This run uses the ASAP7 PDK with modified .lib files. The gates' delay, capacitance and power values were changed, so the results differ from those of the original ASAP7. The other PDK files (.lef, .gds, wire RC) are unchanged.

===== config.mk =====
export PLATFORM = asap7
export DESIGN_NAME = async_fifo
export DESIGN_NICKNAME = d
export VERILOG_FILES = /design/src/rtl/async_fifo.sv
export SDC_FILE = /design/constraint.sdc
export NUM_CORES = 1
export LEC_CHECK = 0
export BUFFER_PORTS_ARGS = -buffer_cell BUFx2_ASAP7_75t_R
export CORE_AREA = 1 1 9.6 11.5
export CORNER = TC
export DETAILED_ROUTE_END_ITERATION = 8
export DIE_AREA = 0 0 10.6 12.5
export REMOVE_ABC_BUFFERS = 1
export SLEW_MARGIN = 0
export SYNTH_ARGS = -nofsm -noshare
export SYNTH_HDL_FRONTEND = slang
export SYNTH_SLANG_ARGS = --single-unit
export TC_NLDM_LIB_FILES = /design/modified/asap7sc7p5t_AO_RVT_TT_nldm_211120.lib /design/modified/asap7sc7p5t_INVBUF_RVT_TT_nldm_220122.lib /design/modified/asap7sc7p5t_OA_RVT_TT_nldm_211120.lib /design/modified/asap7sc7p5t_SIMPLE_RVT_TT_nldm_211120.lib /design/modified/asap7sc7p5t_SEQ_RVT_TT_nldm_220123.lib

===== constraint.sdc =====
# times in ps, capacitances in fF
create_clock -name w_clk -period 240 [get_ports w_clk]
set_input_delay 0 -clock w_clk [delete_from_list [all_inputs] [get_ports w_clk]]
set_output_delay 0 -clock w_clk [all_outputs]
set_load 1 [all_outputs]

===== src/rtl/async_fifo.sv =====
// async_fifo: single-clock FIFO, DEPTH = 2**ADDR_WIDTH, wrap-bit pointers.
// Define ASYNC_FIFO_ERR_FLAGS_EN for sticky overflow/underflow outputs.
module async_fifo #(
  parameter int DATA_WIDTH = 4,
  parameter int ADDR_WIDTH = 3
) (
  input  logic                  w_clk,
  input  logic                  w_rst_n,
  input  logic                  w_en,
  input  logic [DATA_WIDTH-1:0] w_data,
  input  logic                  r_en,
  output logic [DATA_WIDTH-1:0] r_data,
  output logic                  full,
`ifdef ASYNC_FIFO_ERR_FLAGS_EN
  output logic                  empty,
  output logic                  overflow,
  output logic                  underflow
`else
  output logic                  empty
`endif
);

  localparam int DEPTH = 2 ** ADDR_WIDTH;
  localparam logic [ADDR_WIDTH:0] PTR_ONE = 1;

  logic [DATA_WIDTH-1:0] mem [DEPTH];
  logic [ADDR_WIDTH:0]   wptr;
  logic [ADDR_WIDTH:0]   rptr;
  logic                  w_acc;
  logic                  r_acc;

  // flags come straight from the registered pointers
  always_comb begin
    empty = (wptr == rptr);
    full  = (wptr[ADDR_WIDTH] != rptr[ADDR_WIDTH])
         && (wptr[ADDR_WIDTH-1:0] == rptr[ADDR_WIDTH-1:0]);
    w_acc = w_rst_n && w_en && !full;
    r_acc = w_rst_n && r_en && !empty;
  end

  // storage; no reset needed since empty gates every read
  always_ff @(posedge w_clk) begin
    if (w_acc)
      mem[wptr[ADDR_WIDTH-1:0]] <= w_data;
  end

  // pointers and registered read data
  always_ff @(posedge w_clk) begin
    if (!w_rst_n) begin
      wptr   <= '0;
      rptr   <= '0;
      r_data <= '0;
    end else begin
      if (w_acc)
        wptr <= wptr + PTR_ONE;
      if (r_acc) begin
        r_data <= mem[rptr[ADDR_WIDTH-1:0]];
        rptr   <= rptr + PTR_ONE;
      end
    end
  end

`ifdef ASYNC_FIFO_ERR_FLAGS_EN
  // sticky error flags, cleared only by reset
  always_ff @(posedge w_clk) begin
    if (!w_rst_n) begin
      overflow  <= 1'b0;
      underflow <= 1'b0;
    end else begin
      if (w_en && full)
        overflow <= 1'b1;
      if (r_en && empty)
        underflow <= 1'b1;
    end
  end
`endif

endmodule


===== asap7_excerpts/config.mk =====
# Some lines of asap7/config.mk
# A value set with ?= is a default, which the design's own settings replace.
export DONT_USE_CELLS          = *x1p*_ASAP7* *xp*_ASAP7*
export DONT_USE_CELLS          += SDF* ICG*
export IO_PLACER_H             ?= M4
export IO_PLACER_V             ?= M5
export MIN_ROUTING_LAYER       ?= M2
export MIN_CLK_ROUTING_LAYER   ?= M4
export MAX_ROUTING_LAYER       ?= M7

===== asap7_excerpts/tech.lef =====
# Some lines of asap7/lef/asap7_tech_1x_201209.lef
LAYER M1
  TYPE ROUTING ;
  DIRECTION VERTICAL ;
  PITCH 0.036 ;
  WIDTH 0.018 ;
END M1
LAYER M2
  TYPE ROUTING ;
  DIRECTION HORIZONTAL ;
  WIDTH 0.018 ;
  PITCH 0.045 0.036 ;
END M2
LAYER M3
  TYPE ROUTING ;
  DIRECTION VERTICAL ;
  PITCH 0.036 ;
  WIDTH 0.018 ;
END M3
LAYER M4
  TYPE ROUTING ;
  DIRECTION HORIZONTAL ;
  PITCH 0.048 ;
  WIDTH 0.024 ;
END M4
LAYER M5
  TYPE ROUTING ;
  DIRECTION VERTICAL ;
  PITCH 0.048 ;
  WIDTH 0.024 ;
END M5
LAYER M6
  TYPE ROUTING ;
  DIRECTION HORIZONTAL ;
  PITCH 0.064 ;
  WIDTH 0.032 ;
END M6
LAYER M7
  TYPE ROUTING ;
  DIRECTION VERTICAL ;
  PITCH 0.064 ;
  WIDTH 0.032 ;
  TYPE ROUTING ;
  DIRECTION VERTICAL ;
END M7
# Some lines of asap7/lef/asap7sc7p5t_28_R_1x_220121a.lef
SITE asap7sc7p5t
  CLASS CORE ;
  SIZE 0.054 BY 0.270 ;
END asap7sc7p5t

===== asap7_excerpts/setRC.tcl =====
# Some lines of asap7/setRC.tcl
# Resistance in kohm and capacitance in fF, per um of wire. Final timing uses extracted values instead.
set_layer_rc -layer M2 -resistance 4.62311E-02 -capacitance 1.84542E-01
set_layer_rc -layer M3 -resistance 3.63251E-02 -capacitance 1.53955E-01
set_layer_rc -layer M4 -resistance 2.03083E-02 -capacitance 1.89434E-01
set_layer_rc -layer M5 -resistance 1.93005E-02 -capacitance 1.71593E-01
set_layer_rc -layer M6 -resistance 1.18619E-02 -capacitance 1.76146E-01
set_layer_rc -layer M7 -resistance 1.25311E-02 -capacitance 1.47030E-01
set_wire_rc -signal -resistance 3.23151E-02 -capacitance 1.73323E-01
set_wire_rc -clock -resistance 5.13971E-02 -capacitance 1.44549E-01

===== asap7_excerpts/modified/cells.lib =====
/* modified .lib: these are not the original PDK's values */
/* Excerpt of the modified library that the flow read. It holds, for a selection of cell families,
   the type with the most total area after synthesis (run 1). It also covers part of the worst setup
   path after layout (run 1). Delay tables are given for some arcs of that path, cut to the rows and
   columns near its slews and loads. Where several tables fit an arc's edges, the slowest sets its
   delay; tables that set no delay on this path are left out. Further tables are examples, with
   their first few index points only. Units and nominal conditions, the same in each file, are given
   once. Everything else is left out. */
/* /design/modified/asap7sc7p5t_AO_RVT_TT_nldm_211120.lib (modified) */
library (asap7sc7p5t_AO_RVT_TT_nldm_211120) {
  delay_model : table_lookup;
  capacitive_load_unit (1,ff);
  leakage_power_unit : "1pW";
  time_unit : "1ps";
  voltage_unit : "1V";
  nom_voltage : 0.7;
  lu_table_template (delay_template_7x7_x1) {
    variable_1 : input_net_transition;
    variable_2 : total_output_net_capacitance;
  }
  power_lut_template (power_template_7x7_x1) {
    variable_1 : input_transition_time;
    variable_2 : total_output_net_capacitance;
  }
  cell (AO21x2_ASAP7_75t_R) {
    area : 0.10206;
    leakage_power () {
      value : 240.517;
    }
    pin (Y) {
      direction : output;
      function : "(A1 * A2) + (B)";
      internal_power () {
        related_pin : "B";
        when : "(!A1 * !A2)";
        rise_power (power_template_7x7_x1) {
          index_1 ("5, 10, 20");
          index_2 ("1.44, 2.88, 5.76");
          values ( \
            "0.140268, 0.14725, 0.153504", \
            "0.137276, 0.143932, 0.150478", \
            "0.132327, 0.136839, 0.142628" \
          );
        }
      }
    }
    pin (A1) {
      direction : input;
      capacitance : 0.684297;
    }
    pin (A2) {
      direction : input;
      capacitance : 0.703314;
    }
    pin (B) {
      direction : input;
      capacitance : 0.704109;
    }
  }
  cell (AO31x2_ASAP7_75t_R) {
    area : 0.23328;
    pin (Y) {
      direction : output;
      function : "(A1 * A2 * A3) + (B)";
      timing () {
        related_pin : "A2";
        timing_sense : positive_unate;
        timing_type : combinational;
        cell_rise (delay_template_7x7_x1) {
          index_1 ("10, 20");
          index_2 ("1.44, 2.88, 5.76");
          values ( \
            "13.5477, 15.7844, 19.664", \
            "14.9717, 17.2032, 21.0884" \
          );
        }
      }
    }
    pin (A1) {
      direction : input;
      capacitance : 1.3623;
    }
    pin (A2) {
      direction : input;
      capacitance : 1.26806;
    }
    pin (A3) {
      direction : input;
      capacitance : 1.2554;
    }
    pin (B) {
      direction : input;
      capacitance : 1.12148;
    }
  }
}
/* /design/modified/asap7sc7p5t_INVBUF_RVT_TT_nldm_220122.lib (modified) */
library (asap7sc7p5t_INVBUF_RVT_TT_nldm_211120) {
  lu_table_template (delay_template_7x7_x1) {
    variable_1 : input_net_transition;
    variable_2 : total_output_net_capacitance;
  }
  cell (BUFx3_ASAP7_75t_R) {
    area : 0.08748;
    pin (Y) {
      direction : output;
      function : "A";
      timing () {
        related_pin : "A";
        timing_sense : positive_unate;
        timing_type : combinational;
        cell_fall (delay_template_7x7_x1) {
          index_1 ("10, 20, 40");
          index_2 ("23.04, 46.08");
          values ( \
            "31.8963, 50.1988", \
            "34.4281, 52.7113", \
            "39.1874, 57.4395" \
          );
        }
      }
    }
    pin (A) {
      direction : input;
      capacitance : 0.642182;
    }
  }
  cell (BUFx6f_ASAP7_75t_R) {
    area : 0.1458;
    leakage_power () {
      value : 511.59;
    }
    pin (Y) {
      direction : output;
      function : "A";
    }
    pin (A) {
      direction : input;
      capacitance : 1.22693;
    }
  }
  cell (INVx1_ASAP7_75t_R) {
    area : 0.04374;
    leakage_power () {
      value : 61.9021;
    }
    pin (Y) {
      direction : output;
      function : "!A";
      timing () {
        related_pin : "A";
        timing_sense : negative_unate;
        timing_type : combinational;
        cell_rise (delay_template_7x7_x1) {
          index_1 ("5, 10");
          index_2 ("0.72, 1.44, 2.88");
          values ( \
            "6.42365, 9.15236, 14.4852", \
            "8.0904, 10.8028, 16.101" \
          );
        }
      }
    }
    pin (A) {
      direction : input;
      capacitance : 0.681921;
    }
  }
}
/* /design/modified/asap7sc7p5t_OA_RVT_TT_nldm_211120.lib (modified) */
library (asap7sc7p5t_OA_RVT_TT_nldm_211120) {
  lu_table_template (delay_template_7x7_x1) {
    variable_1 : input_net_transition;
    variable_2 : total_output_net_capacitance;
  }
  cell (OA211x2_ASAP7_75t_R) {
    area : 0.11664;
    leakage_power () {
      value : 175.875;
    }
    pin (Y) {
      direction : output;
      function : "(A1 * B * C) + (A2 * B * C)";
      timing () {
        related_pin : "B";
        timing_sense : positive_unate;
        timing_type : combinational;
        when : "(A1 * !A2 * C)";
        cell_rise (delay_template_7x7_x1) {
          index_1 ("10, 20, 40, 80");
          index_2 ("1.44, 2.88");
          values ( \
            "24.2173, 27.7794", \
            "26.2742, 29.8346", \
            "30.3367, 33.8315", \
            "36.0567, 39.7286" \
          );
        }
      }
    }
    pin (A1) {
      direction : input;
      capacitance : 0.47833;
    }
    pin (A2) {
      direction : input;
      capacitance : 0.50657;
    }
    pin (B) {
      direction : input;
      capacitance : 0.385936;
    }
    pin (C) {
      direction : input;
      capacitance : 0.396365;
    }
  }
}
/* /design/modified/asap7sc7p5t_SIMPLE_RVT_TT_nldm_211120.lib (modified) */
library (asap7sc7p5t_SIMPLE_RVT_TT_nldm_211120) {
  lu_table_template (delay_template_7x7_x1) {
    variable_1 : input_net_transition;
    variable_2 : total_output_net_capacitance;
  }
  power_lut_template (power_template_7x7_x1) {
    variable_1 : input_transition_time;
    variable_2 : total_output_net_capacitance;
  }
  cell (AND3x1_ASAP7_75t_R) {
    area : 0.08748;
    leakage_power () {
      value : 194.467;
    }
    pin (Y) {
      direction : output;
      function : "(A * B * C)";
      timing () {
        related_pin : "A";
        timing_sense : positive_unate;
        timing_type : combinational;
        cell_rise (delay_template_7x7_x1) {
          index_1 ("5, 10");
          index_2 ("0.72, 1.44");
          values ( \
            "19.4938, 22.8602", \
            "20.6471, 24.0555" \
          );
        }
      }
      internal_power () {
        related_pin : "C";
        rise_power (power_template_7x7_x1) {
          index_1 ("5, 10");
          index_2 ("0.72, 1.44, 2.88");
          values ( \
            "0.101919, 0.106365, 0.111143", \
            "0.0985673, 0.102809, 0.107617" \
          );
        }
      }
    }
    pin (A) {
      direction : input;
      capacitance : 0.807964;
    }
    pin (B) {
      direction : input;
      capacitance : 0.757631;
    }
    pin (C) {
      direction : input;
      capacitance : 0.756637;
    }
  }
  cell (NAND2x1_ASAP7_75t_R) {
    area : 0.08748;
    leakage_power () {
      value : 146.889;
    }
    pin (Y) {
      direction : output;
      function : "(!A) + (!B)";
      timing () {
        related_pin : "A";
        timing_sense : negative_unate;
        timing_type : combinational;
        cell_rise (delay_template_7x7_x1) {
          index_1 ("80, 160");
          index_2 ("0.72, 1.44, 2.88");
          values ( \
            "29.4831, 35.196, 44.3916", \
            "40.8375, 48.6343, 61.1746" \
          );
        }
      }
    }
    pin (A) {
      direction : input;
      capacitance : 1.44567;
    }
    pin (B) {
      direction : input;
      capacitance : 1.44588;
    }
  }
  cell (NOR2x1_ASAP7_75t_R) {
    area : 0.08748;
    leakage_power () {
      value : 106.682;
    }
    pin (Y) {
      direction : output;
      function : "(!A * !B)";
      timing () {
        related_pin : "A";
        timing_sense : negative_unate;
        timing_type : combinational;
        cell_rise (delay_template_7x7_x1) {
          index_1 ("5, 10, 20");
          index_2 ("0.72, 1.44, 2.88");
          values ( \
            "6.17244, 8.03836, 11.7142", \
            "7.17242, 9.05307, 12.7481", \
            "8.76012, 10.8528, 14.5676" \
          );
        }
      }
    }
    pin (A) {
      direction : input;
      capacitance : 1.0314;
    }
    pin (B) {
      direction : input;
      capacitance : 1.0477;
    }
  }
  cell (OR3x1_ASAP7_75t_R) {
    area : 0.08748;
    leakage_power () {
      value : 97.7986;
    }
    pin (Y) {
      direction : output;
      function : "(A) + (B) + (C)";
      timing () {
        related_pin : "B";
        timing_sense : positive_unate;
        timing_type : combinational;
        cell_rise (delay_template_7x7_x1) {
          index_1 ("5, 10, 20");
          index_2 ("0.72, 1.44, 2.88");
          values ( \
            "12.1748, 14.8797, 20.0126", \
            "13.6963, 16.3967, 21.536", \
            "16.3648, 19.0839, 24.2362" \
          );
        }
      }
    }
    pin (A) {
      direction : input;
      capacitance : 0.609254;
    }
    pin (B) {
      direction : input;
      capacitance : 0.569654;
    }
    pin (C) {
      direction : input;
      capacitance : 0.569948;
    }
  }
  cell (XNOR2x2_ASAP7_75t_R) {
    area : 0.16038;
    leakage_power () {
      value : 314.594;
    }
    pin (Y) {
      direction : output;
      function : "(A * B) + (!A * !B)";
      timing () {
        related_pin : "A";
        timing_sense : positive_unate;
        timing_type : combinational;
        when : "B";
        cell_rise (delay_template_7x7_x1) {
          index_1 ("5, 10, 20");
          index_2 ("1.44, 2.88, 5.76");
          values ( \
            "12.7361, 14.8855, 18.5768", \
            "13.4077, 15.5568, 19.2487", \
            "14.7152, 16.8572, 20.5354" \
          );
        }
      }
    }
    pin (A) {
      direction : input;
      capacitance : 1.29363;
    }
    pin (B) {
      direction : input;
      capacitance : 1.25066;
    }
  }
}
/* /design/modified/asap7sc7p5t_SEQ_RVT_TT_nldm_220123.lib (modified) */
library (asap7sc7p5t_SEQ_RVT_TT_nldm_220123) {
  lu_table_template (delay_template_7x7) {
    variable_1 : input_net_transition;
    variable_2 : total_output_net_capacitance;
  }
  power_lut_template (passive_power_template_7x1) {
    variable_1 : input_transition_time;
  }
  cell (DFFHQNx1_ASAP7_75t_R) {
    area : 0.2916;
    leakage_power () {
      value : 470.961;
    }
    pin (QN) {
      direction : output;
      function : "IQN";
    }
    pin (CLK) {
      direction : input;
      capacitance : 0.50322;
      internal_power () {
        when : "(!D * !QN)";
        fall_power (passive_power_template_7x1) {
          index_1 ("5, 10, 20");
          values ( \
            "0.464808, 0.462028, 0.45725" \
          );
        }
      }
    }
    pin (D) {
      direction : input;
      capacitance : 0.592351;
    }
    ff (IQN,IQNN) {
      clocked_on : "CLK";
      next_state : "!D";
    }
  }
  cell (DFFHQNx2_ASAP7_75t_R) {
    area : 0.30618;
    pin (QN) {
      direction : output;
      function : "IQN";
      timing () {
        related_pin : "CLK";
        timing_sense : non_unate;
        timing_type : rising_edge;
        cell_fall (delay_template_7x7) {
          index_1 ("20, 40");
          index_2 ("1.44, 2.88, 5.76");
          values ( \
            "60.1596, 66.0102, 75.1216", \
            "65.6551, 71.4993, 80.6144" \
          );
        }
      }
    }
    pin (CLK) {
      direction : input;
      capacitance : 0.503351;
    }
    pin (D) {
      direction : input;
      capacitance : 0.592571;
    }
    ff (IQN,IQNN) {
      clocked_on : "CLK";
      next_state : "!D";
    }
  }
}

The following results are with the modified .lib, not the original.
# The excerpt's cells in the synthesized netlist (run 1)
[synth_cell_usage]
columns = ["lib_cell", "count", "area_um2"]
rows = [
  ["DFFHQNx1", 44, 12.830],
  ["AND3x1", 34, 2.974],
  ["AO21x2", 28, 2.858],
  ["OA211x2", 22, 2.566],
  ["INVx1", 42, 1.837],
  ["NAND2x1", 17, 1.487],
  ["BUFx6f", 10, 1.458],
  ["OR3x1", 12, 1.050],
  ["AO31x2", 4, 0.933],
  ["XNOR2x2", 4, 0.642],
  ["NOR2x1", 2, 0.175],
  ["BUFx3", 1, 0.087],
  ["types not in the excerpt (17)", 52, 5.978],
  ["total", 272, 34.875],
]

# Worst setup path after layout (run 1), arc by arc
# Loads are pin plus wire capacitance. Wire resistance can move a delay away from a plain table lookup.
[layout_path_start]
kind = "flip-flop to flip-flop"
launch_clock_arrival_ps = 40.5
[layout_arcs]
columns = ["lib_cell", "pins", "edge_in_out", "input_wire_delay_ps", "in_slew_ps", "fanout", "load_cap_fF", "cell_delay_ps", "out_arrival_ps"]
rows = [
  ["DFFHQNx2", "CLK -> QN", "rise -> fall", 0.0, 30.8, 3, 3.69, 71.4, 112.0],
  ["BUFx3", "A -> Y", "fall -> fall", 0.2, 32.9, 35, 37.10, 39.4, 151.5],
  ["NAND2x1", "A -> Y", "fall -> rise", 17.1, 89.1, 1, 0.55, 29.4, 198.1],
  ["OA211x2", "B -> Y", "rise -> rise", 0.0, 28.7, 1, 1.44, 28.0, 226.1],
  ["OR3x1", "B -> Y", "rise -> rise", 0.2, 14.2, 1, 1.43, 17.4, 243.8],
  ["AO31x2", "A2 -> Y", "rise -> rise", 0.1, 14.2, 1, 0.65, 12.9, 256.8],
]
[layout_path_end]
arrival_time_ps = 256.9
required_time_ps = 272.1
path_slack_ps = 15.2

The following results are with the modified .lib, not the original.
==> impl_metrics.sql, run 1 <==
INSERT INTO impl_metrics (metric_group, metric, value, unit) VALUES
('critical_path', 'end_kind', 'flop', ''),
('critical_path', 'timing.critical_path.arrival', '257', 'ps'),
('clocking', 'clockBufferDepth', '2', ''),
('place', 'place_worst_setup_slack', '19.54', 'ps'),
('clocking', 'tritoncts', 'built', ''),
('die', 'die_area', '132.5', 'µm²'),
('timing', 'total_negative_slack_for_setup_checks', '0', 'ps'),
('die', 'rows', '38', ''),
('final_layout', 'design_area', '39.21', 'µm²'),
('drt', 'drt_drc_violations_left', '0', ''),
('die', 'number_of_top_level_pins', '14', ''),
('timing', 'final_critical_path_required_period', '224.8', 'ps'),
('pwr', 'power.leakage', '0.06083', 'µW'),
('logic_synthesis', 'synthMostInstantiatedCell', 'DFFHQNx1_ASAP7_75t_R', ''),
('logic_synthesis', 'synthDistinctLibCells', '29', ''),
('logic_synthesis', 'synth-seq-cells', '44', ''),
('timing', 'post-route-worst-setup-slack', '15.22', 'ps'),
('die', 'coreArea', '87.54', 'µm²'),
('die', 'floorplan.die.height', '12.50', 'µm'),
('pwr', 'power.share.clock', '0.244', ''),
('place', 'number_of_buffer_cells_added_on_primary_ports', '13', ''),
('pwr', 'power.switching', '145.5', 'µW'),
('logic_synthesis', 'ranking_of_synthesized_cells_by_area', 'DFFHQNx1_ASAP7_75t_R (37%), AND3x1_ASAP7_75t_R (8.5%), AO21x2_ASAP7_75t_R (8.2%)', ''),
('critical_path', 'max_stage_delay', '71', 'ps'),
('logic_synthesis', 'synth.cell_area', '34.88', 'µm²'),
('timing', 'slew-limit-headroom', '0.6643', ''),
('drt', 'post_drt_via_cell_ratio', '6.199', ''),
('pwr', 'power_density', '11110', 'nW/µm²'),
('clocking', 'clock_sink_count', '44', ''),
('logic_synthesis', 'ys_dominant_reg_cell', 'DFFHQNx1_ASAP7_75t_R', ''),
('die', 'horizontal_die_dimension', '10.60', 'µm'),
('global_route', 'globalRouteOverflowTotal', '0', ''),
('final_layout', 'final-instance-count-excl-fill', '377', ''),
('place', 'gp_congestion', '0.5279', ''),
('final_layout', 'antenna_cells_inserted', '0', ''),
('global_route', 'grt_use_total', '0.06266', ''),
('pwr', 'peak_supply_drop', '2.655', 'mV'),
('drt', 'detail_route.wirelength', '656', 'µm'),
('place', 'dp_hpwl', '440.1', 'µm'),
('critical_path', 'cp_num_buf_inv', '1', ''),
('logic_synthesis', 'netlist_instances', '272', ''),
('timing', 'timing.fmax', '4449', 'MHz'),
('drt', 'vias', '2337', ''),
('global_route', 'grt_first_pass_wirelength', '1050', 'µm'),
('clocking', 'clock_tree.root_cell', 'BUFx2_ASAP7_75t_R', ''),
('critical_path', 'slowest_stage', 'DFFHQNx2_ASAP7_75t_R', ''),
('timing', 'rsz0062_at_grt', 'no', ''),
('pwr', 'sequentialPowerShare', '0.517', ''),
('pwr', 'combinational_share_of_power', '0.239', ''),
('drt', 'route.antenna.remaining_nets', '0', ''),
('timing', 'timing_worst_slew_pin_value', '107.4', 'ps'),
('critical_path', 'crit_chain', 'BUFx3, NAND2x1, OA211x2, OR3x1, AO31x2', ''),
('clocking', 'clock_tree.htree_level_count', '2', ''),
('place', 'placedCellCount', '349', ''),
('logic_synthesis', 'yosysWarningCount', '1', ''),
('global_route', 'first_global_vias', '2199', ''),
('drt', 'post_drt_wl_per_cell', '1.740', 'µm'),
('worst_hold_path', 'hold_class', 'primary input to flop', ''),
('logic_synthesis', 'post-synth-top-area-cell', 'DFFHQNx1_ASAP7_75t_R', ''),
('final_layout', 'num-nets-final', '308', ''),
('place', 'post_dp_cell_area', '36.80', 'µm²'),
('outcome', 'status', 'finished, final reports clean', ''),
('critical_path', 'crit_family', 'flip-flops', ''),
('critical_path', 'critPathLaunchType', 'flop', ''),
('timing', 'finalHoldViolations', '0', ''),
('logic_synthesis', 'synth-async-reset-ratio', '0', ''),
('clocking', 'post_cts_clock_slew_at_the_launch_and_capture_registers_of_the_worst_setup_and_hold_paths', '31', 'ps'),
('clocking', 'cts_made_buffers', '5', ''),
('global_route', 'pin_count_of_the_biggest_net_entering_global_routing', '40', ''),
('timing', 'timing.final.setup_violations', '0', ''),
('timing', 'final.setup_skew', '3.836', 'ps');
[cell type report]
type	instances	area, µm²
Fill cell	472	48.33
Multi-Input combinational cell	163	17.54
Sequential cell	44	12.85
Timing Repair Buffer	43	4.053
Tap cell	76	2.216
Inverter	43	1.983
Clock buffer	6	0.4374
Clock inverter	2	0.1312
[worst min-delay path: cells and delay by family]
family	cells	cell delay (ps)
AND/OR/NAND/NOR	2	45
AO/OA/AOI/OAI	1	6
buffers and inverters	1	11
[sequential cells by signal, indices dropped and copies added, names as in the netlist]
signal,flops
r_data,4
rptr,4
mem,32
wptr,4
[power by group through the flow]
stage               Clock (µW)  Sequential [µW]  Combinational [µW]
floorplan                    0              236                71.2
global placement             0              234                97.1
global route               114              227                 110
detailed placement           0              235                96.8
CTS                        108              227                 101
finish                     106              225                 104
[metal layers]
metal	global-route usage	routed length, µm	vias to the layer above
M2	0.1395	273	1282
M7	0	0	-
M5	0.02087	17	0
M4	0.01297	29	14
M3	0.1307	335	64
M1	-	-	977
M6	0	0	0
[worst paths after layout]
kind | from | to | slack (ps) | cells after the start
max | rptr[1] | r_data[3] | 15 | 5
min | r_en | rptr[1] | 3 | 4
max reg2reg | rptr[1] | r_data[3] | 15 | 5
min reg2reg | mem[7][3] | mem[7][3] | 55 | 2
[cells in the final DEF, fill, tap and decap left out, types with 2 or more instances in the layout]
cell type             Yosys  final
BUFx3_ASAP7_75t_R         1     13
AO21x1_ASAP7_75t_R        5      5
OAI21x1_ASAP7_75t_R       3      3
OR3x1_ASAP7_75t_R        12     12
NOR2x1_ASAP7_75t_R        2      2
XNOR2x2_ASAP7_75t_R       4      4
AND5x1_ASAP7_75t_R        6      6
OA21x2_ASAP7_75t_R        3      3
OA211x2_ASAP7_75t_R      22     22
AO21x2_ASAP7_75t_R       28     28
NAND2x2_ASAP7_75t_R       8      8
BUFx2_ASAP7_75t_R        10     32
AND4x1_ASAP7_75t_R        4      4
AO31x2_ASAP7_75t_R        4      4
AND3x1_ASAP7_75t_R       34     34
DFFHQNx1_ASAP7_75t_R     44     43
NAND2x1_ASAP7_75t_R      17     17
AOI21x1_ASAP7_75t_R       2      2
XOR2x1_ASAP7_75t_R        2      2
INVx1_ASAP7_75t_R        42     42
[kinds of logic after synthesis]
kind of cell,after synthesis,synth area share
simple gates,88,0.2429
compound gates,68,0.2266
buf+inv,65,0.1296
flops,44,0.3679
xor+xnor,7,0.03303
[stage by stage]
stage          total power (µW)  hold WS [ps]
2_1_floorplan             307.5        -2.252
3_3_place_gp              331.6         34.47
3_5_place_dp              331.6         34.73
4_1_cts                   436.2         1.104
5_1_grt                   451.5         2.036
6_report                  435.8         2.575
[what timing repair did]
| action | CTS | global route |
|---|---|---|
| resized for setup | 0 | 2 |
| setup buffers | 0 | 6 |
| hold buffers | 13 | 0 |
| endpoints found under the setup margin | 0 | 20 |
| endpoints found under the hold margin | 38 | 0 |
No activity file was read; power rests on OpenSTA's default activity.
==> inputs of run 2 (changes only) <==
- SETUP_SLACK_MARGIN: default -> 30.0
The following results are with the modified .lib, not the original.
==> run 2 against run 1 <==
Die area is the same; non-clock buffer count grew 12; first-iteration DRC count shrank 3.6%; sequential cell count is the same; largest power group unchanged; highest routed layer unchanged.
==> impl_metrics.sql, run 2 (synthesis gave the netlist of run 1 again) <==
INSERT INTO impl_metrics (metric_group, metric, value, unit) VALUES
('die', 'die_area', '132.5', 'µm²'),
('critical_path', 'crit_chain', 'XOR2x1, OR4x2, BUFx6f, BUFx6f, NAND2x2, OA21x2', ''),
('clocking', 'post_cts_clock_slew_at_the_launch_and_capture_registers_of_the_worst_setup_and_hold_paths', '31', 'ps'),
('drt', 'm2_length', '269', 'µm'),
('pwr', 'power.leakage', '0.06952', 'µW'),
('pwr', 'power_density', '10500', 'nW/µm²'),
('timing', 'finalHoldViolations', '0', ''),
('place', 'place_worst_setup_slack', '19.54', 'ps'),
('flow_run', 'max-cap-violations', '0', ''),
('clocking', 'clock_sink_count', '44', ''),
('die', 'number_of_top_level_pins', '14', ''),
('clocking', 'clock_tree.htree_level_count', '2', ''),
('drt', 'detail_route.wirelength', '708', 'µm'),
('die', 'rows', '38', ''),
('drt', 'drt_drc_violations_left', '0', ''),
('clocking', 'clock_tree.root_cell', 'BUFx2_ASAP7_75t_R', ''),
('critical_path', 'slowest_stage', 'DFFHQNx2_ASAP7_75t_R', ''),
('critical_path', 'timing.critical_path.arrival', '247', 'ps'),
('timing', 'final_critical_path_required_period', '217.7', 'ps'),
('critical_path', 'worstReg2RegStart', 'rptr[1]', ''),
('drt', 'post_drt_wl_per_cell', '1.815', 'µm'),
('global_route', 'globalRouteOverflowTotal', '0', ''),
('worst_hold_path', 'holdCritStartpoint', 'r_en', ''),
('critical_path', 'critPathLaunchType', 'flop', ''),
('drt', 'm3RoutedLength', '379', 'µm'),
('critical_path', 'worst_r2r_endpoint', 'wptr[2]', ''),
('global_route', 'pin_count_of_the_biggest_net_entering_global_routing', '36', ''),
('place', 'dp_hpwl', '440.1', 'µm'),
('die', 'horizontal_die_dimension', '10.60', 'µm'),
('critical_path', 'worst_path_most_repeated_cell', 'BUFx6f_ASAP7_75t_R', ''),
('timing', 'timing.final.setup_violations', '0', ''),
('critical_path', 'critPathKind', 'flop to flop', ''),
('critical_path', 'end_kind', 'flop', ''),
('drt', 'vias', '2470', ''),
('pwr', 'peak_supply_drop', '2.669', 'mV'),
('critical_path', 'critical_path_peak_fanout', '5', ''),
('critical_path', 'crit_family', 'flip-flops', ''),
('final_layout', 'drive_gt1_frac', '0.4745', ''),
('timing', 'final.setup_skew', '3.877', 'ps'),
('final_layout', 'syn2layout_area_growth', '21.57', '%'),
('outcome', 'status', 'finished, final reports clean', ''),
('timing', 'post-route-worst-setup-slack', '22.28', 'ps'),
('final_layout', 'fill_cells', '458', ''),
('worst_hold_path', 'hold_class', 'primary input to flop', ''),
('final_layout', 'antenna_cells_inserted', '0', ''),
('final_layout', 'final-instance-count-excl-fill', '390', ''),
('global_route', 'grt_use_total', '0.06808', ''),
('clocking', 'tritoncts', 'built', ''),
('final_layout', 'mostFrequentLayoutCells', 'DFFHQNx1_ASAP7_75t_R (43), INVx1_ASAP7_75t_R (41), AND3x1_ASAP7_75t_R (34)', ''),
('global_route', 'first_global_vias', '2310', ''),
('place', 'placedCellCount', '349', ''),
('clocking', 'clock_latency_of_the_later_clocked_register_in_the_worst_skew_pair', '41', 'ps'),
('worst_hold_path', 'worst_hold_path.endpoint', 'rptr[1]', ''),
('critical_path', 'r2r.worst_path.cells', '6', ''),
('timing', 'slew-limit-headroom', '0.7556', ''),
('global_route', 'grt_first_pass_wirelength', '1128', 'µm'),
('final_layout', 'layout.cells.most_common', 'DFFHQNx1_ASAP7_75t_R', ''),
('drt', 'routed-wl-m4', '42', 'µm'),
('drt', 'initialDrtViolationCount', '81', ''),
('clocking', 'clockBufferDepth', '2', ''),
('timing', 'final_period_util', '0.9072', ''),
('final_layout', 'num-nets-final', '321', ''),
('drt', 'tritonroute_pass_1_iters', '2', ''),
('drt', 'route.antenna.remaining_nets', '0', ''),
('die', 'start_util', '0.3984', ''),
('die', 'floorplan.die.height', '12.50', 'µm'),
('final_layout', 'largest_register_ff_count', '32', ''),
('timing', 'timing.fmax', '4593', 'MHz'),
('timing', 'hold-worst-slack', '2.864', 'ps'),
('worst_hold_path', 'holdPathStages', '4', ''),
('timing', 'rsz0062_at_grt', 'yes', ''),
('critical_path', 'max_stage_delay', '72', 'ps'),
('critical_path', 'cp_num_buf_inv', '2', ''),
('critical_path', 'critPathRequiredTime', '269', 'ps'),
('place', 'gp_congestion', '0.5279', ''),
('timing', 'timing_worst_slew_pin_value', '78.21', 'ps'),
('critical_path', 'r2r_slack', '22', 'ps'),
('timing', 'finalMaxSlewViolations', '0', ''),
('drt', 'post_drt_via_cell_ratio', '6.333', ''),
('die', 'coreArea', '87.54', 'µm²'),
('clocking', 'cts_made_buffers', '5', ''),
('place', 'number_of_buffer_cells_added_on_primary_ports', '13', '');
run 2: changes by cell type in the layout (fill, tap and decap cells not counted), moves of 2 or more:
cell,before,now
NAND2x1_ASAP7_75t_R,17,15
AND5x1_ASAP7_75t_R,6,1
BUFx12f_ASAP7_75t_R,0,2
BUFx6f_ASAP7_75t_R,1,8
BUFx3_ASAP7_75t_R,13,20
AND5x2_ASAP7_75t_R,0,5
NAND2x2_ASAP7_75t_R,8,10
BUFx2_ASAP7_75t_R,32,28
run 2: repair_timing:
item,CTS,global route
setup endpoints to repair,41,43
pin swaps,11,6
gates cloned,4,1
hold buffers,11,0
endpoints found under the hold margin,37,0
setup buffers,14,3
gates resized for setup,20,8
run 2: worst reg2reg max path, delay by kind of cell, from the launching register on:
family | cells | stage delay, ps
AO/OA/AOI/OAI | 1 | 21
XOR/XNOR | 1 | 18
buffers and inverters | 2 | 35
flip-flops | 1 | 72
AND/OR/NAND/NOR | 2 | 62
run 2: layout make-up:
cell class | count | area [µm²] | share of cell area
multi-input cells | 164 | 18.65 | 0.4398
flip-flops and latches | 44 | 12.85 | 0.3030
repair buffers | 55 | 6.124 | 0.1444
well taps | 76 | 2.216 | 0.05227
inverters | 43 | 1.997 | 0.04711
clock buffers | 6 | 0.4374 | 0.01032
clock inverters | 2 | 0.1312 | 0.003095
run 2: through the flow:
stage	instance area [µm²]	TNS, ps	utilization	total power (µW)
2_1_floorplan	32.34	-10651	-	307.5
3_3_place_gp	36.80	0	0.4204	331.6
3_5_place_dp	36.80	0	0.4204	331.6
4_1_cts	41.73	0	0.4767	442.5
5_1_grt	42.40	0	0.4843	461.4
6_report	42.40	0	0.4843	445.2
run 2: how the worst max path moves through the flow:
stage,startpoint,endpoint,cells after the start
floorplan,rptr[1],wptr[2],4
CTS,rptr[1],full,5
detailed placement,wptr[2],wptr[0],6
global placement,wptr[0],wptr[0],6
global route,rptr[1],full,5
finish,rptr[1],wptr[2],6
run 2: routing by layer:
layer | vias to the layer above | global-route usage | part of all wire
M7 | - | 0 | 0
M6 | 0 | 0 | 0
M5 | 0 | 0.02087 | 0.024
M4 | 14 | 0.01297 | 0.059
M3 | 88 | 0.1481 | 0.54
M2 | 1363 | 0.1470 | 0.38
M1 | 1005 | - | -
run 2: where the power goes:
group          switching [µW]  internal [µW]
Sequential               16.5            210
Combinational            57.7           55.4
Clock                    75.0           30.6
Total                     149            296
==> inputs of run 3 (changes only) <==
- BUFFER_PORTS_ARGS: -buffer_cell BUFx2_ASAP7_75t_R -> -buffer_cell BUFx3_ASAP7_75t_R
- CORE_AREA: 1 1 9.6 11.5 -> 1 1 11.9 14.3
- DIE_AREA: 0 0 10.6 12.5 -> 0 0 12.9 15.3
The following results are with the modified .lib, not the original.
==> run 3 against run 2 <==
Global-route usage down 2.2 points; hold slack better by 2.1 ps; first-iteration DRC count down 25%; setup slack better by 0.19 ps; combinational power up 5%; sequential power about the same; critical endpoint is now r_data[2]; largest cell class unchanged.
==> impl_metrics.sql, run 3 (synthesis gave the netlist of run 1 again) <==
INSERT INTO impl_metrics (metric_group, metric, value, unit) VALUES
('outcome', 'status', 'finished, final reports clean', ''),
('critical_path', 'critPathRequiredTime', '271', 'ps'),
('timing', 'post-route-worst-setup-slack', '22.47', 'ps'),
('timing', 'rsz0062_at_grt', 'yes', ''),
('drt', 'post_drt_wl_per_cell', '1.787', 'µm'),
('clocking', 'clock_latency_of_the_later_clocked_register_in_the_worst_skew_pair', '41', 'ps'),
('final_layout', 'mostFrequentLayoutCells', 'DFFHQNx1_ASAP7_75t_R (43), INVx1_ASAP7_75t_R (41), AND3x1_ASAP7_75t_R (34), BUFx3_ASAP7_75t_R (34), AO21x2_ASAP7_75t_R (28)', ''),
('final_layout', 'drive_gt1_frac', '0.4939', ''),
('timing', 'final.setup_skew', '2.689', 'ps'),
('die', 'coreArea', '140.7', 'µm²'),
('final_layout', 'fill_cells', '622', ''),
('die', 'rows', '48', ''),
('drt', 'drt_drc_violations_left', '0', ''),
('critical_path', 'end_kind', 'flop', ''),
('critical_path', 'critPathKind', 'flop to flop', ''),
('timing', 'hold-worst-slack', '4.950', 'ps'),
('final_layout', 'antenna_cells_inserted', '0', ''),
('timing', 'timing.final.setup_violations', '0', ''),
('drt', 'tritonroute_pass_1_iters', '3', ''),
('global_route', 'grt_first_pass_wirelength', '1178', 'µm'),
('timing', 'timing.fmax', '4597', 'MHz'),
('timing', 'final_period_util', '0.9064', ''),
('die', 'start_util', '0.2479', ''),
('place', 'gp_congestion', '0.5354', ''),
('die', 'die_area', '197.4', 'µm²'),
('clocking', 'clock_tree.root_cell', 'BUFx4_ASAP7_75t_R', ''),
('timing', 'timing_worst_slew_pin_value', '71.74', 'ps'),
('pwr', 'p_int', '331.4', 'µW'),
('die', 'horizontal_die_dimension', '12.90', 'µm'),
('final_layout', 'final_core_utilization', '0.3181', ''),
('drt', 'route.antenna.remaining_nets', '0', ''),
('final_layout', 'num-nets-final', '333', ''),
('pwr', 'sw_frac_of_total', '0.3086', ''),
('clocking', 'tritoncts', 'built', ''),
('place', 'post_dp_cell_area', '37.40', 'µm²'),
('drt', 'post_drt_via_cell_ratio', '6.062', ''),
('critical_path', 'cp_num_buf_inv', '2', ''),
('drt', 'detail_route.wirelength', '754', 'µm'),
('pwr', 'total_power', '479.5', 'µW'),
('clocking', 'clock_sink_count', '44', ''),
('pwr', 'power_density', '10720', 'nW/µm²'),
('place', 'dp_hpwl', '457.4', 'µm'),
('timing', 'final_critical_path_required_period', '217.5', 'ps'),
('pwr', 'combinational_share_of_power', '0.248', ''),
('critical_path', 'max_stage_delay', '66', 'ps'),
('drt', 'initialDrtViolationCount', '61', ''),
('timing', 'finalMaxSlewViolations', '0', ''),
('critical_path', 'crit_chain', 'BUFx3, BUFx10, NAND2x1, OA211x2, OR3x1, AO31x2', ''),
('pwr', 'power.leakage', '0.07467', 'µW'),
('pwr', 'sequentialPowerShare', '0.474', ''),
('worst_hold_path', 'hold_class', 'primary input to flop', ''),
('die', 'floorplan.die.height', '15.30', 'µm'),
('pwr', 'peak_supply_drop', '4.050', 'mV'),
('global_route', 'first_global_vias', '2416', ''),
('die', 'number_of_top_level_pins', '14', ''),
('global_route', 'pin_count_of_the_biggest_net_entering_global_routing', '36', ''),
('critical_path', 'crit_family', 'flip-flops', ''),
('clocking', 'cts_made_buffers', '5', ''),
('global_route', 'grt_use_total', '0.04648', ''),
('global_route', 'globalRouteOverflowTotal', '0', ''),
('critical_path', 'timing.critical_path.arrival', '248', 'ps'),
('timing', 'finalHoldViolations', '0', ''),
('final_layout', 'design_area', '44.75', 'µm²'),
('clocking', 'post_cts_clock_slew_at_the_launch_and_capture_registers_of_the_worst_setup_and_hold_paths', '19', 'ps'),
('final_layout', 'syn2layout_area_growth', '28.30', '%'),
('flow_run', 'max-cap-violations', '0', ''),
('pwr', 'power.share.clock', '0.277', ''),
('critical_path', 'critPathLaunchType', 'flop', ''),
('final_layout', 'layout.cells.most_common', 'DFFHQNx1_ASAP7_75t_R', ''),
('clocking', 'clockBufferDepth', '2', ''),
('place', 'number_of_buffer_cells_added_on_primary_ports', '13', ''),
('critical_path', 'slowest_stage', 'DFFHQNx2_ASAP7_75t_R', ''),
('final_layout', 'multi_input_area', '18.53', 'µm²'),
('place', 'place_worst_setup_slack', '17.64', 'ps'),
('critical_path', 'critical_path_peak_fanout', '35', ''),
('drt', 'vias', '2558', ''),
('final_layout', 'regArea', '12.85', 'µm²'),
('pwr', 'power.switching', '148.0', 'µW'),
('final_layout', 'largest_register_ff_count', '32', ''),
('timing', 'slew-limit-headroom', '0.7758', ''),
('clocking', 'clock_tree.htree_level_count', '2', '');
-- run 3: power groups by stage --
stage          combinational, µW  clock, µW  sequential (µW)
3_5_place_dp                 100          0              234
6_report                     119        133              228
2_1_floorplan               71.2          0              236
3_3_place_gp                99.6          0              234
5_1_grt                      125        139              229
4_1_cts                      109        134              228
-- run 3: cell type report --
cell class | instances | area share
clock buffer | 8 | 0.01727
inverter | 43 | 0.04464
multi-input combinational | 163 | 0.4141
sequential | 44 | 0.2871
tap | 96 | 0.06256
timing repair buffer | 68 | 0.1743
-- run 3: repair_timing --
action,in CTS,in global routing
hold buffers,15,0
endpoints found under the setup margin,37,43
cloned,3,3
hold endpoints to repair,38,0
gates resized for setup,9,15
setup buffers,17,9
pin swaps,3,5
-- run 3: worst register-to-register path, stage by stage, from the launching register on --
cell	delay (ps)
DFFHQNx2_ASAP7_75t_R	66
BUFx3_ASAP7_75t_R	20
BUFx10_ASAP7_75t_R	20
NAND2x1_ASAP7_75t_R	43
OA211x2_ASAP7_75t_R	26
OR3x1_ASAP7_75t_R	19
AO31x2_ASAP7_75t_R	14
-- run 3: metal layers --
layer	wire length, µm	global-route usage
M7	0	0
M4	50	0.01402
M3	396	0.09939
M2	290	0.09818
M6	0	0
M5	16	0.01295
-- run 3: stage by stage --
step | TNS (ps) | std cells
6_report | 0 | 422
5_1_grt | 0 | 422
4_1_cts | 0 | 410
3_5_place_dp | 0 | 367
3_3_place_gp | 0 | 367
2_1_floorplan | -10651 | 250
-- run 3: final timing paths --
check,from,endpoint,slack (ps),cells past startpoint
worst min-delay path,w_en,wptr[0],5,4
worst min register to register,mem[7][0],mem[7][0],56,2
worst max-delay path,rptr[1],r_data[2],22,6
worst max register to register,rptr[1],r_data[2],22,6
